### src/rtl/note_scheduler_pkg.sv
// Shared types and constants for the note scheduler: FSM state encoding,
// the rest/end-marker table codes and the default clock/unit derivation.
package note_sched_pkg;

   typedef enum logic [2:0] {
      ST_IDLE  = 3'd0,
      ST_FETCH = 3'd1,
      ST_LOAD  = 3'd2,
      ST_PLAY  = 3'd3,
      ST_PAUSE = 3'd4
   } state_t;

   localparam int unsigned REST_PERIOD     = 1;
   localparam int unsigned END_DUR         = 0;
   localparam int unsigned DEF_CLK_HZ      = 100_000_000;
   localparam int unsigned DEF_UNIT_CYCLES = DEF_CLK_HZ / 8;

   // Width that holds dur * unit_cycles for any dur of dur_w bits.
   function automatic int unsigned timer_width(input int unsigned dur_w,
                                               input int unsigned unit_cycles);
      return dur_w + $clog2(unit_cycles);
   endfunction

endpackage

### src/rtl/note_scheduler_dur_timer.sv
// Loadable down-counter that times one note; done_flag marks the last
// counting cycle so the sequencer can leave PLAY on the same edge.
module dur_timer #(
   parameter int unsigned WIDTH = 8
) (
   input  logic             clock,
   input  logic             reset,
   input  logic             clear,
   input  logic             load,
   input  logic [WIDTH-1:0] load_value,
   input  logic             count,
   input  logic             hold,
   output logic [WIDTH-1:0] value,
   output logic             done_flag
);

   always_ff @(posedge clock) begin
      if (reset || clear) begin
         value <= '0;
      end else if (load) begin
         value <= load_value;
      end else if (count && !hold && (value != '0)) begin
         value <= value - WIDTH'(1);
      end
   end

   // A value of 0 while counting can only follow a bad load; end the note anyway.
   assign done_flag = count && !hold && (value <= WIDTH'(1));

endmodule

### src/rtl/note_scheduler.sv
// Note table sequencer driving the tone generator period/enable.
// Optional build macro NOTE_GAP_EN mutes the last GAP_CYCLES of every note.
//
// state    | meaning
// IDLE     | stopped, outputs at reset values, waits for armed play
// FETCH    | rom_addr presented, table data arrives next cycle
// LOAD     | capture period/duration, load timer, detect end marker
// PLAY     | tone running, timer counting down
// PAUSE    | play low, timer held, tone off
module note_scheduler
   import note_sched_pkg::*;
#(
   parameter int unsigned CLK_HZ      = DEF_CLK_HZ,
   parameter int unsigned UNIT_CYCLES = DEF_UNIT_CYCLES,
   parameter int unsigned ADDR_W      = 10,
   parameter int unsigned PERIOD_W    = 20,
   parameter int unsigned DUR_W       = 5,
   parameter int unsigned GAP_CYCLES  = 1_000_000
) (
   input  logic                clock,
   input  logic                reset,
   input  logic                play,
   input  logic                stop,
   input  logic                loop_en,
   input  logic [ADDR_W-1:0]   song_len,
   output logic [ADDR_W-1:0]   rom_addr,
   input  logic [PERIOD_W-1:0] rom_period,
   input  logic [DUR_W-1:0]    rom_dur,
   output logic [PERIOD_W-1:0] tone_period,
   output logic                tone_en,
   output logic [ADDR_W-1:0]   note_index,
   output logic                busy,
   output logic                done
);

   localparam int unsigned TW = timer_width(DUR_W, UNIT_CYCLES);

   state_t          state;
   logic            armed;
   logic [TW-1:0]   dur_cycles;
   logic [TW-1:0]   timer_value;
   logic            timer_done;
   logic            end_marker;
   logic            last_note;
   logic [ADDR_W:0] next_count;
   logic            gap_mute;
   logic            unused_cfg;

   assign dur_cycles = TW'(rom_dur) * TW'(UNIT_CYCLES);
   assign end_marker = (rom_dur == DUR_W'(END_DUR));
   assign next_count = (ADDR_W + 1)'(note_index) + (ADDR_W + 1)'(1);
   assign last_note  = (next_count >= {1'b0, song_len});

   dur_timer #(
      .WIDTH (TW)
   ) u_dur_timer (
      .clock      (clock),
      .reset      (reset),
      .clear      (stop),
      .load       ((state == ST_LOAD) && !end_marker && !stop),
      .load_value (dur_cycles),
      .count      (state == ST_PLAY),
      .hold       (state == ST_PAUSE),
      .value      (timer_value),
      .done_flag  (timer_done)
   );

   always_ff @(posedge clock) begin
      if (reset) begin
         state       <= ST_IDLE;
         note_index  <= '0;
         tone_period <= '0;
         done        <= 1'b0;
         armed       <= 1'b1;
      end else begin
         done <= 1'b0;
         if (!play) begin
            armed <= 1'b1;
         end
         if (stop) begin
            // A held play must be released before the song can restart.
            state       <= ST_IDLE;
            note_index  <= '0;
            tone_period <= '0;
            armed       <= !play;
         end else begin
            case (state)
               ST_IDLE: begin
                  if (play && armed) begin
                     if (song_len == '0) begin
                        done  <= 1'b1;
                        armed <= 1'b0;
                     end else begin
                        state <= ST_FETCH;
                     end
                  end
               end
               ST_FETCH: begin
                  state <= ST_LOAD;
               end
               ST_LOAD: begin
                  if (end_marker) begin
                     note_index <= '0;
                     if (loop_en) begin
                        state <= ST_FETCH;
                     end else begin
                        state       <= ST_IDLE;
                        tone_period <= '0;
                        done        <= 1'b1;
                        armed       <= 1'b0;
                     end
                  end else begin
                     tone_period <= rom_period;
                     state       <= play ? ST_PLAY : ST_PAUSE;
                  end
               end
               ST_PLAY: begin
                  if (timer_done) begin
                     if (last_note) begin
                        note_index <= '0;
                        if (loop_en) begin
                           state <= ST_FETCH;
                        end else begin
                           state       <= ST_IDLE;
                           tone_period <= '0;
                           done        <= 1'b1;
                           armed       <= 1'b0;
                        end
                     end else begin
                        note_index <= next_count[ADDR_W-1:0];
                        state      <= ST_FETCH;
                     end
                  end else if (!play) begin
                     state <= ST_PAUSE;
                  end
               end
               ST_PAUSE: begin
                  if (play) begin
                     state <= ST_PLAY;
                  end
               end
               default: begin
                  state <= ST_IDLE;
               end
            endcase
         end
      end
   end

`ifdef NOTE_GAP_EN
   assign gap_mute = (64'(timer_value) <= 64'(GAP_CYCLES));
`else
   assign gap_mute = 1'b0;
`endif

   // Parameters kept for documentation only in some builds.
   assign unused_cfg = ^{32'(CLK_HZ), 32'(GAP_CYCLES)};

   assign rom_addr = note_index;
   assign busy     = (state != ST_IDLE);
   assign tone_en  = (state == ST_PLAY)
                     && (tone_period != PERIOD_W'(REST_PERIOD))
                     && !gap_mute;

endmodule
### config.mk
export PLATFORM = asap7
export DESIGN_NAME = note_scheduler
export DESIGN_NICKNAME = d
export VERILOG_FILES = /design/src/rtl/note_scheduler_pkg.sv /design/src/rtl/note_scheduler_dur_timer.sv /design/src/rtl/note_scheduler.sv
export SDC_FILE = /design/constraint.sdc
export NUM_CORES = 1
export LEC_CHECK = 0
export BUFFER_PORTS_ARGS = -buffer_cell BUFx4_ASAP7_75t_R
export CAP_MARGIN = 20
export CORE_MARGIN = 2.5
export CORE_UTILIZATION = 50
export CORNER = BC
export CTS_CLUSTER_DIAMETER = 5
export DETAILED_ROUTE_END_ITERATION = 10
export MAX_ROUTING_LAYER = M5
export PLACE_DENSITY_LB_ADDON = 0.15
export RECOVER_POWER = 50
export SLEW_MARGIN = 15
export SYNTH_ARGS = -nofsm -noshare
export SYNTH_HDL_FRONTEND = slang
export SYNTH_HIERARCHICAL = 1
export SYNTH_MINIMUM_KEEP_SIZE = 0
export SYNTH_SLANG_ARGS = --single-unit
### constraint.sdc
# times in ps, capacitances in fF
create_clock -name clock -period 780 [get_ports clock]
set_clock_uncertainty 5 [all_clocks]
set_input_delay 39 -clock clock [delete_from_list [all_inputs] [get_ports clock]]
set_output_delay 39 -clock clock [all_outputs]
set_load 1 [all_outputs]
==> results.md, run 1 <==
* Max-Cap Viols at 0
* Final instance area at between 80 and 90 um^2
* Power Dens Cells at just under 4000 mW/mm^2
* Clock insertion delay at the later pin of the skew report at ~47 ps
* Final routed DRC violation total at 0
* # nets final at ~730
* Root Driver: BUFx4
* Global route overflow at 0
* Nature of the critical path startpoint: input pin
* Slew headroom at 0.463
* Cell count of the worst reg-to-reg path at 8
* WHS Path Cells at 2
* Maximum clock rate at approximately 2500 MHz
* Period utilization at 0.506
* Slew Viols, Final at 0
* Period minus WS final at approximately 390 ps
* Wire per inst at roughly 2.3 um
* Final setup viols at 0
* Post-DP HPWL at 1.37 mm
* Initial DRC count at 237
* WP depth at 14
* Largest net degree at the start of global routing at 39
* Warning count from the yosys run at 33
* Number of H-tree levels at 3
* Fillers at a little over 800
* Post-CTS Setup Inserts at 0
* Via/cell ratio at 7.77
* Area post-placement at ~84 um^2
* CTS resizes at 0
* Highest-count cells in the layout ignoring fill and taps: BUFx4 (91), INVx1 (84), DFFHQNx1 (64), AO21x1 (51), AND3x1 (39)
* Critical path's top delay family: adder cells
* Cell row count at 45
* Critical Setup Path Class: input pin to flop
* Total clock sinks at 64
* CTS tree: done
* Gpl congestion at around 0.65
* Worst min path class: input pin to flop
* Initial core utilization at 0.513
* Wire length of the first global-routing pass at between 2 and 3 mm
* # diodes at 0
* CP endpoint kind: flop
* Detail Route Antenna Nets at 0
* Layout area overhead at 12.3%
* Mean Syn Cell Area at roughly 0.12 um^2
* IO buf count at a little over 80
* Die Wd at 17.4 um
* WP data arrival at between 400 and 500 ps
* Ratio of cells with drive above 1 in the final layout at 0.392
* Status: complete, no violations
* DR vias at ~6.1k
* VDD IR-drop max at about 1700 uV
* Reg clk slew, reported paths at roughly 16 ps
* Die H at 17.4 um
* Wire length on M3 at about 860 um
* Critical path fanouts, max at 24
* CTS Hold Bufs at 0
* CP bufs+invs at 2
* Routed wl M4 at 138 um
* I/O pins at between 80 and 90
* DR pass1 iterations at 4
* Die Area at 303 um^2
* Total Power at roughly 0.33 mW
* Worst-case clock buffer depth at 2
* Cells along the critical path: BUFx4 > INVx1 > AND2x2 > XNOR2x2 > FAx1 > AO32x1 > AO21x1 > OR3x1 > OAI21x1 > FAx1 > MAJx2 > MAJx2 > XNOR2x2 > AO22x1
* Max stage delay cell, worst path: FAx1
* Leak at between 60 and 70 nW
* CP Data Required Time at between 800 and 900 ps
* RSZ-0062 raised after global routing: false
* DRT Wirelength at around 1.8 mm
* Setup TNS at 0 ps
* M2 wire length at 729 um
* Post-Syn Area at ~77 um^2
* CTS buffer count at 9
* Largest stage delay, worst path at 64 ps
* Hold Vio Cnt, Final at 0
* Gr usage total at 0.0916
* Most common cell after layout, fill and taps aside: BUFx4
* Vias in the first global route at roughly 5.5k
* Slew @ Worst Pin at roughly 170 ps
* Post-Synthesis Cells at between 600 and 700
* Area of the core at between 150 and 200 um^2
## state kept, by name, summed over array words and instances (netlist names)
name and flops:
u_dur_timer/value 29, tone_period 20, note_index 10, state 3
armed 1, done 1
## final timing paths
kind                              from                    end  slack [ps]
hold / removal           rom_period[2]         tone_period[2]           6
setup reg to reg         note_index[2]         tone_period[7]         409
setup / recovery            rom_dur[3]  u_dur_timer/value[21]         385
hold reg to reg   u_dur_timer/value[9]   u_dur_timer/value[9]          41
## worst reg2reg max path: stages (launching register included)
cell	delay, ps
DFFHQNx1	57
OR5x1	69
NOR2x1	34
XNOR2x2	31
AOI22x1	11
AND4x1	28
AOI211x1	45
OR2x2	46
AO32x2	42
## where the power goes
group / internal (mW) / switching (mW)
combinational: 0.0414 / 0.0340
sequential: 0.124 / 0.000726
clock: 0.0854 / 0.0486
## final cells by class
class / count / area, um^2 / area share
flip-flops and latches: 64 / 18.7 / 0.216
multi-input cells: 443 / 50.4 / 0.583
repair buffers: 82 / 8.37 / 0.0967
inverters: 84 / 3.67 / 0.0425
tie cells: 5 / 0.219 / 0.00253
clock inverters: 1 / 0.0729 / 0.000843
well taps: 90 / 2.62 / 0.0303
clock buffers: 15 / 2.49 / 0.0288
## routing by layer
metal | global-route usage | part of all wire | vias up
M5 | 0.0193 | 0.034 | 0
M6 | - | 0 | 0
M2 | 0.163 | 0.41 | 3296
M1 | - | - | 2377
M3 | 0.139 | 0.48 | 364
M7 | - | 0 | -
M4 | 0.0192 | 0.077 | 52
## through the flow
step | std cells | hold slack (ps) | util | setup WS, ps
finish | 784 | 5.94 | 0.576 | 385
CTS | 784 | 3.69 | 0.576 | 390
global route | 784 | 1.54 | 0.576 | 374
detailed placement | 768 | 41.1 | 0.559 | 334
global placement | 768 | 40.2 | 0.559 | 340
floorplan | 650 | 37.1 | - | 373
No activity file was read; power rests on OpenSTA's default activity.
==> run 2, diff against run 1 <==
Settings changed: ABC_AREA from default to 1.
Clock period 780 ps to 320 ps, I/O delays scaled along.
==> results.md, run 2 <==
* Die Wd at 18.9 um (was 17.4 um)
* Slew Viols, Final at 0 (unchanged)
* Power Dens Cells at 8400 mW/mm^2 (was 3860 mW/mm^2)
* Initial core utilization at 0.516 (was 0.513)
* Die H at 18.9 um (was 17.4 um)
* Status: complete, no violations (unchanged)
* Hold Vio Cnt, Final at 0 (unchanged)
* IO buf count at 82 (unchanged)
* Die Area at 355 um^2 (was 303 um^2)
* Period minus WS final at 300 ps
* Worst min path class: input pin to flop (unchanged)
* Global route overflow at 0 (unchanged)
* Mean Syn Cell Area at 0.110 um^2 (was 0.119 um^2)
* Gpl congestion at 0.609 (was 0.646)
* Initial DRC count at 90 (was 237)
* Detail Route Antenna Nets at 0 (unchanged)
* Number of H-tree levels at 3 (unchanged)
* Total Power at 0.940 mW (was 0.334 mW)
* DRT Wirelength at 2.05 mm (was 1.79 mm)
* Post-Syn Area at 95.9 um^2 (was 77.1 um^2)
* Clock insertion delay at the later pin of the skew report at 49 ps (was 47 ps)
* Final setup viols at 0 (unchanged)
* # nets final at 1046 (was 734)
* Layout area overhead at 16.7% (was 12.3%)
* WP data arrival at 341 ps (was 428 ps)
* Largest net degree at the start of global routing at 25 (was 39)
* CP endpoint kind: flop (unchanged)
* Post-Synthesis Cells at 872 (was 646)
* Ratio of cells with drive above 1 in the final layout at 0.343 (was 0.392)
* Critical path fanouts, max at 15 (was 24)
* Root Driver: BUFx4 (unchanged)
* Cell count of the worst reg-to-reg path at 9 (was 8)
* Slew @ Worst Pin at 109 ps (was 172 ps)
* Gr usage total at 0.0906 (was 0.0916)
* Post-CTS Setup Inserts at 0 (unchanged)
* Post-DP HPWL at 1.66 mm (was 1.37 mm)
* DR pass1 iterations at 4 (unchanged)
* Max-Cap Viols at 0 (unchanged)
* Reg clk slew, reported paths at 20 ps (was 16 ps)
* Warning count from the yosys run at 33 (unchanged)
* I/O pins at 83 (unchanged)
* Wire length of the first global-routing pass at 3.30 mm (was 2.83 mm)
* CTS tree: done (unchanged)
* DR vias at 7177 (was 6089)
* CP Data Required Time at 360 ps (was 813 ps)
* Period utilization at 0.939
* Fillers at 1098 (was 814)
* Most common cell after layout, fill and taps aside: INVx1 (was BUFx4)
* Total clock sinks at 64 (unchanged)
* Max reg flops at 29 (unchanged)
* RSZ-0062 raised after global routing: false (unchanged)
* M2 wire length at 886 um (was 729 um)
* WHS Path Cells at 5 (was 2)
* Leak at 77.7 nW (was 61.2 nW)
* Max layer used: M5 (unchanged)
* Slew headroom at 0.660 (was 0.463)
* Top Registers: u_dur_timer/value: 29 flops, tone_period: 20 flops, note_index: 10 flops (unchanged)
* Highest-count cells in the layout ignoring fill and taps: INVx1 (125), NAND2x1 (100), BUFx4 (91), AOI21x1 (89), NOR2x1 (88) (was BUFx4 (91), INVx1 (84), DFFHQNx1 (64), AO21x1 (51), AND3x1 (39))
* Final routed DRC violation total at 0 (unchanged)
* Routed wl M4 at 113 um (was 138 um)
* VDD IR-drop max at 3060 uV (was 1680 uV)
* Wire per inst at 1.85 um (was 2.29 um)
* Critical Setup Path Class: flop to flop (was input pin to flop)
* Worst-case clock buffer depth at 2 (unchanged)
* Vias in the first global route at 6607 (was 5527)
* Via/cell ratio at 6.49 (was 7.77)
* Largest register by flop count: u_dur_timer/value (unchanged)
* Nature of the critical path startpoint: flop (was input pin)
* Area of the core at 186 um^2 (was 150 um^2)
* Wire length on M3 at 991 um (was 863 um)
* Cell row count at 50 (was 45)
* Setup TNS at 0 ps (unchanged)
* CTS buffer count at 9 (unchanged)
* Maximum clock rate at 3330 MHz
* # diodes at 0 (unchanged)
-- run 2: path summary, 6_finish.rpt --
check                        from               endpoint  slack (ps)
max          u_dur_timer/value[2]  u_dur_timer/value[26]          20
min reg2reg        tone_period[0]         tone_period[0]          31
min                 rom_period[7]         tone_period[7]           7
max reg2reg  u_dur_timer/value[2]  u_dur_timer/value[26]          20
-- run 2: metal layers --
layer  vias to the layer above  global-route usage
M5                           0              0.0152
M4                          57              0.0134
M6                           0                   -
M7                           -                   -
M3                         299               0.138
M1                        3015                   -
M2                        3806               0.169
-- run 2: metrics by stage --
| step | cells | hold WS (ps) | setup WS [ps] | instance area (um^2) | utilization |
|---|---|---|---|---|---|
| floorplan | 876 | 6.94 | 0.0512 | 96.3 | - |
| global placement | 1063 | 28.2 | -3.03 | 108 | 0.581 |
| detailed placement | 1063 | 28.1 | -4.24 | 108 | 0.581 |
| CTS | 1106 | 3.84 | 27.2 | 112 | 0.604 |
| global route | 1106 | 4.01 | 12.7 | 112 | 0.602 |
| finish | 1106 | 6.59 | 19.5 | 112 | 0.602 |
-- run 2: critical path, stage by stage, from the launching register on --
cell      delay, ps
DFFHQNx1         53
NAND2x2          20
NOR2x2           14
NAND2x1          24
NOR2x1           34
AOI21x1          27
NOR2x1           45
BUFx6f           32
NAND2x1          17
AOI21x1           9
-- run 2: timing repair --
| item | in CTS | in global routing |
|---|---|---|
| gates resized for setup | 0 | 0 |
| hold buffers | 27 | 0 |
| hold endpoints to repair | 23 | 0 |
-- run 2: layout make-up --
class                      instances  area, um^2  share of cell area
timing repair buffer             161        15.2               0.135
tie                                5       0.219             0.00195
clock buffer                      10        1.36              0.0121
multi-input combinational        622        66.6               0.595
inverter                         138        6.24              0.0557
sequential                        64        18.7               0.167
clock inverter                     6       0.787             0.00703
tap                              100        2.92              0.0260
-- run 2: report_power, final --
group	total, mW	switching [mW]	internal [mW]
clock network	0.259	0.136	0.123
registers	0.314	0.00649	0.307
logic	0.367	0.182	0.185
==> run 3, diff against run 2 <==
Clock period 320 ps to 250 ps, I/O delays scaled along.
==> results.md, run 3 (same netlist as run 2, synthesis figures left out) <==
* Maximum clock rate at 3590 MHz (was 3330 MHz)
* Period utilization at 1.12 (was 0.939)
* DRT Wirelength at 2.13 mm (was 2.05 mm)
* CTS buffer count at 9 (unchanged)
* Final routed DRC violation total at 0 (unchanged)
* Worst-case clock buffer depth at 2 (unchanged)
* Fillers at 1024 (was 1098)
* Cells along the critical path: NOR2x2 > NAND2x2 > NOR2x1 > XOR2x2 > XOR2x2 > NOR2x1 > AOI21x1 > OAI21x1 > OAI21x1 > BUFx6f > BUFx3 > AOI21x1 (was NAND2x2 > NOR2x2 > NAND2x1 > NOR2x1 > AOI21x1 > NOR2x1 > BUFx6f > NAND2x1 > AOI21x1)
* Leak at 96.4 nW (was 77.7 nW)
* CTS tree: done (unchanged)
* Root Driver: BUFx4 (unchanged)
* Placed cells at 1180 (was 1063)
* Initial core utilization at 0.516 (unchanged)
* Largest register by flop count: u_dur_timer/value (unchanged)
* Area of the core at 186 um^2 (unchanged)
* Slew @ Worst Pin at 95.4 ps (was 109 ps)
* Global route overflow at 0 (unchanged)
* Area post-placement at 119 um^2 (was 108 um^2)
* Max stage delay cell, worst path: DFFHQNx1 (unchanged)
* Die Wd at 18.9 um (unchanged)
* R2R setup slack at -29 ps (was 20 ps)
* Final setup viols at 34 (was 0)
* CP Data Required Time at 283 ps (was 360 ps)
* Vias in the first global route at 7310 (was 6607)
* Critical path fanouts, max at 18 (was 15)
* Cell row count at 50 (unchanged)
* Power Dens Cells at 10100 mW/mm^2 (was 8400 mW/mm^2)
* VDD IR-drop max at 3510 uV (was 3060 uV)
* Final instance area at 125 um^2 (was 112 um^2)
* Critical Path End: tone_period[14] (was u_dur_timer/value[26])
* Max-Cap Viols at 0 (unchanged)
* Die H at 18.9 um (unchanged)
* FF-to-FF End: tone_period[14] (was u_dur_timer/value[26])
* I/O pins at 83 (unchanged)
* Number of H-tree levels at 3 (unchanged)
* Via/cell ratio at 6.20 (was 6.49)
* DR vias at 7650 (was 7177)
* Gr usage total at 0.0960 (was 0.0906)
* Total clock sinks at 64 (unchanged)
* Status: complete, but fails checks (was complete, no violations)
* Worst Setup SP: note_index[1] (was u_dur_timer/value[2])
* Critical Setup Path Class: flop to flop (unchanged)
* Top Registers: u_dur_timer/value: 29 flops, tone_period: 20 flops, note_index: 10 flops (unchanged)
* Wire length of the first global-routing pass at 3.52 mm (was 3.30 mm)
* RSZ-0062 raised after global routing: true (was false)
* Ratio of cells with drive above 1 in the final layout at 0.435 (was 0.343)
* CP endpoint kind: flop (unchanged)
* Most common cell after layout, fill and taps aside: BUFx3 (was INVx1)
* Max reg flops at 29 (unchanged)
* Die Area at 355 um^2 (unchanged)
* Post-DP HPWL at 1.75 mm (was 1.66 mm)
* Detail Route Antenna Nets at 0 (unchanged)
* WP data arrival at 312 ps (was 341 ps)
* Largest stage delay, worst path at 47 ps (was 53 ps)
* Worst min path class: input pin to flop (unchanged)
* Hold path start: reset (was rom_period[7])
* # nets final at 1173 (was 1046)
* IO buf count at 82 (unchanged)
* Final cell count without fillers at 1233 (was 1106)
* Cell count of the worst reg-to-reg path at 12 (was 9)
* Wire per inst at 1.73 um (was 1.85 um)
* Gpl congestion at 0.625 (was 0.609)
* Period minus WS final at 279 ps (was 300 ps)
* Nature of the critical path startpoint: flop (unchanged)
* Hold Vio Cnt, Final at 0 (unchanged)
* Final worst slack at -28.8 ps (was 19.5 ps)
* Largest net degree at the start of global routing at 23 (was 25)
* R2r startpoint: note_index[1] (was u_dur_timer/value[2])
* WHS Path Cells at 5 (unchanged)
* Reg clk slew, reported paths at 19 ps (was 20 ps)
* Failing checks: negative setup slack
* Clock insertion delay at the later pin of the skew report at 48 ps (was 49 ps)
* Initial DRC count at 146 (was 90)
* # diodes at 0 (unchanged)
* Slew headroom at 0.702 (was 0.660)
* Layout area overhead at 30.8% (was 16.7%)
* DR pass1 iterations at 2 (was 4)
* Highest-count cells in the layout ignoring fill and taps: BUFx3 (161), INVx1 (120), NAND2x1 (96), AOI21x1 (89), BUFx4 (88) (was INVx1 (125), NAND2x1 (100), BUFx4 (91), AOI21x1 (89), NOR2x1 (88))
* Slew Viols, Final at 0 (unchanged)
## run 3: changes by cell type in the layout (fill, tap and decap cells not counted), sizes merged
cell and change:
BUF +126, INV +1
## run 3: repair_timing
item	CTS	global route
pin swaps	22	7
gates cloned	1	0
gates resized for setup	22	2
endpoints found under the setup margin	35	35
hold buffers	27	0
setup buffers	5	4
hold endpoints to repair	28	0
## run 3: cell type report
class	instances	area, um^2	area share
multi-input cells	622	67.8	0.540
inverters	138	6.39	0.0509
well taps	100	2.92	0.0232
repair buffers	287	27.2	0.217
flip-flops and latches	64	18.7	0.149
clock buffers	10	1.36	0.0108
tie cells	5	0.219	0.00174
clock inverters	6	0.787	0.00628
repair inverters	1	0.0583	0.000465
## run 3: routing by layer
metal	track usage	wire length, um
M5	0.0170	60
M6	-	0
M2	0.172	899
M4	0.0136	116
M3	0.152	1050
M7	-	0
## run 3: report_power, final
part	switching [mW]	internal (mW)
Sequential	0.00599	0.393
Combinational	0.250	0.280
Clock	0.175	0.157
Total	0.431	0.830
## run 3: worst min-delay path by stage
| stage | end |
|---|---|
| CTS | armed |
| floorplan | armed |
| finish | armed |
| detailed placement | armed |
| global placement | armed |
| global route | tone_period[5] |
## run 3: worst max-delay path: cells and delay by family, from the launching register on
family	cells	cell delay, ps
AOI/OAI and AO/OA	4	55
xor gates and xnor gates	2	51
buffers and inverters	2	44
DFF	1	46
and+or+nand+nor	4	57
## run 3: per-stage QoR
stage | hold slack [ps] | util | setup WS, ps | total power [mW] | TNS [ps]
finish | 2.29 | 0.675 | -28.8 | 1.26 | -620
global route | 0.610 | 0.675 | -36.6 | 1.30 | -895
CTS | 0.0284 | 0.672 | -25.9 | 1.27 | -587
detailed placement | 24.4 | 0.642 | -70.1 | 0.925 | -1018
global placement | 24.3 | 0.642 | -66.9 | 0.923 | -972
floorplan | 3.44 | - | -51.4 | 0.798 | -1016
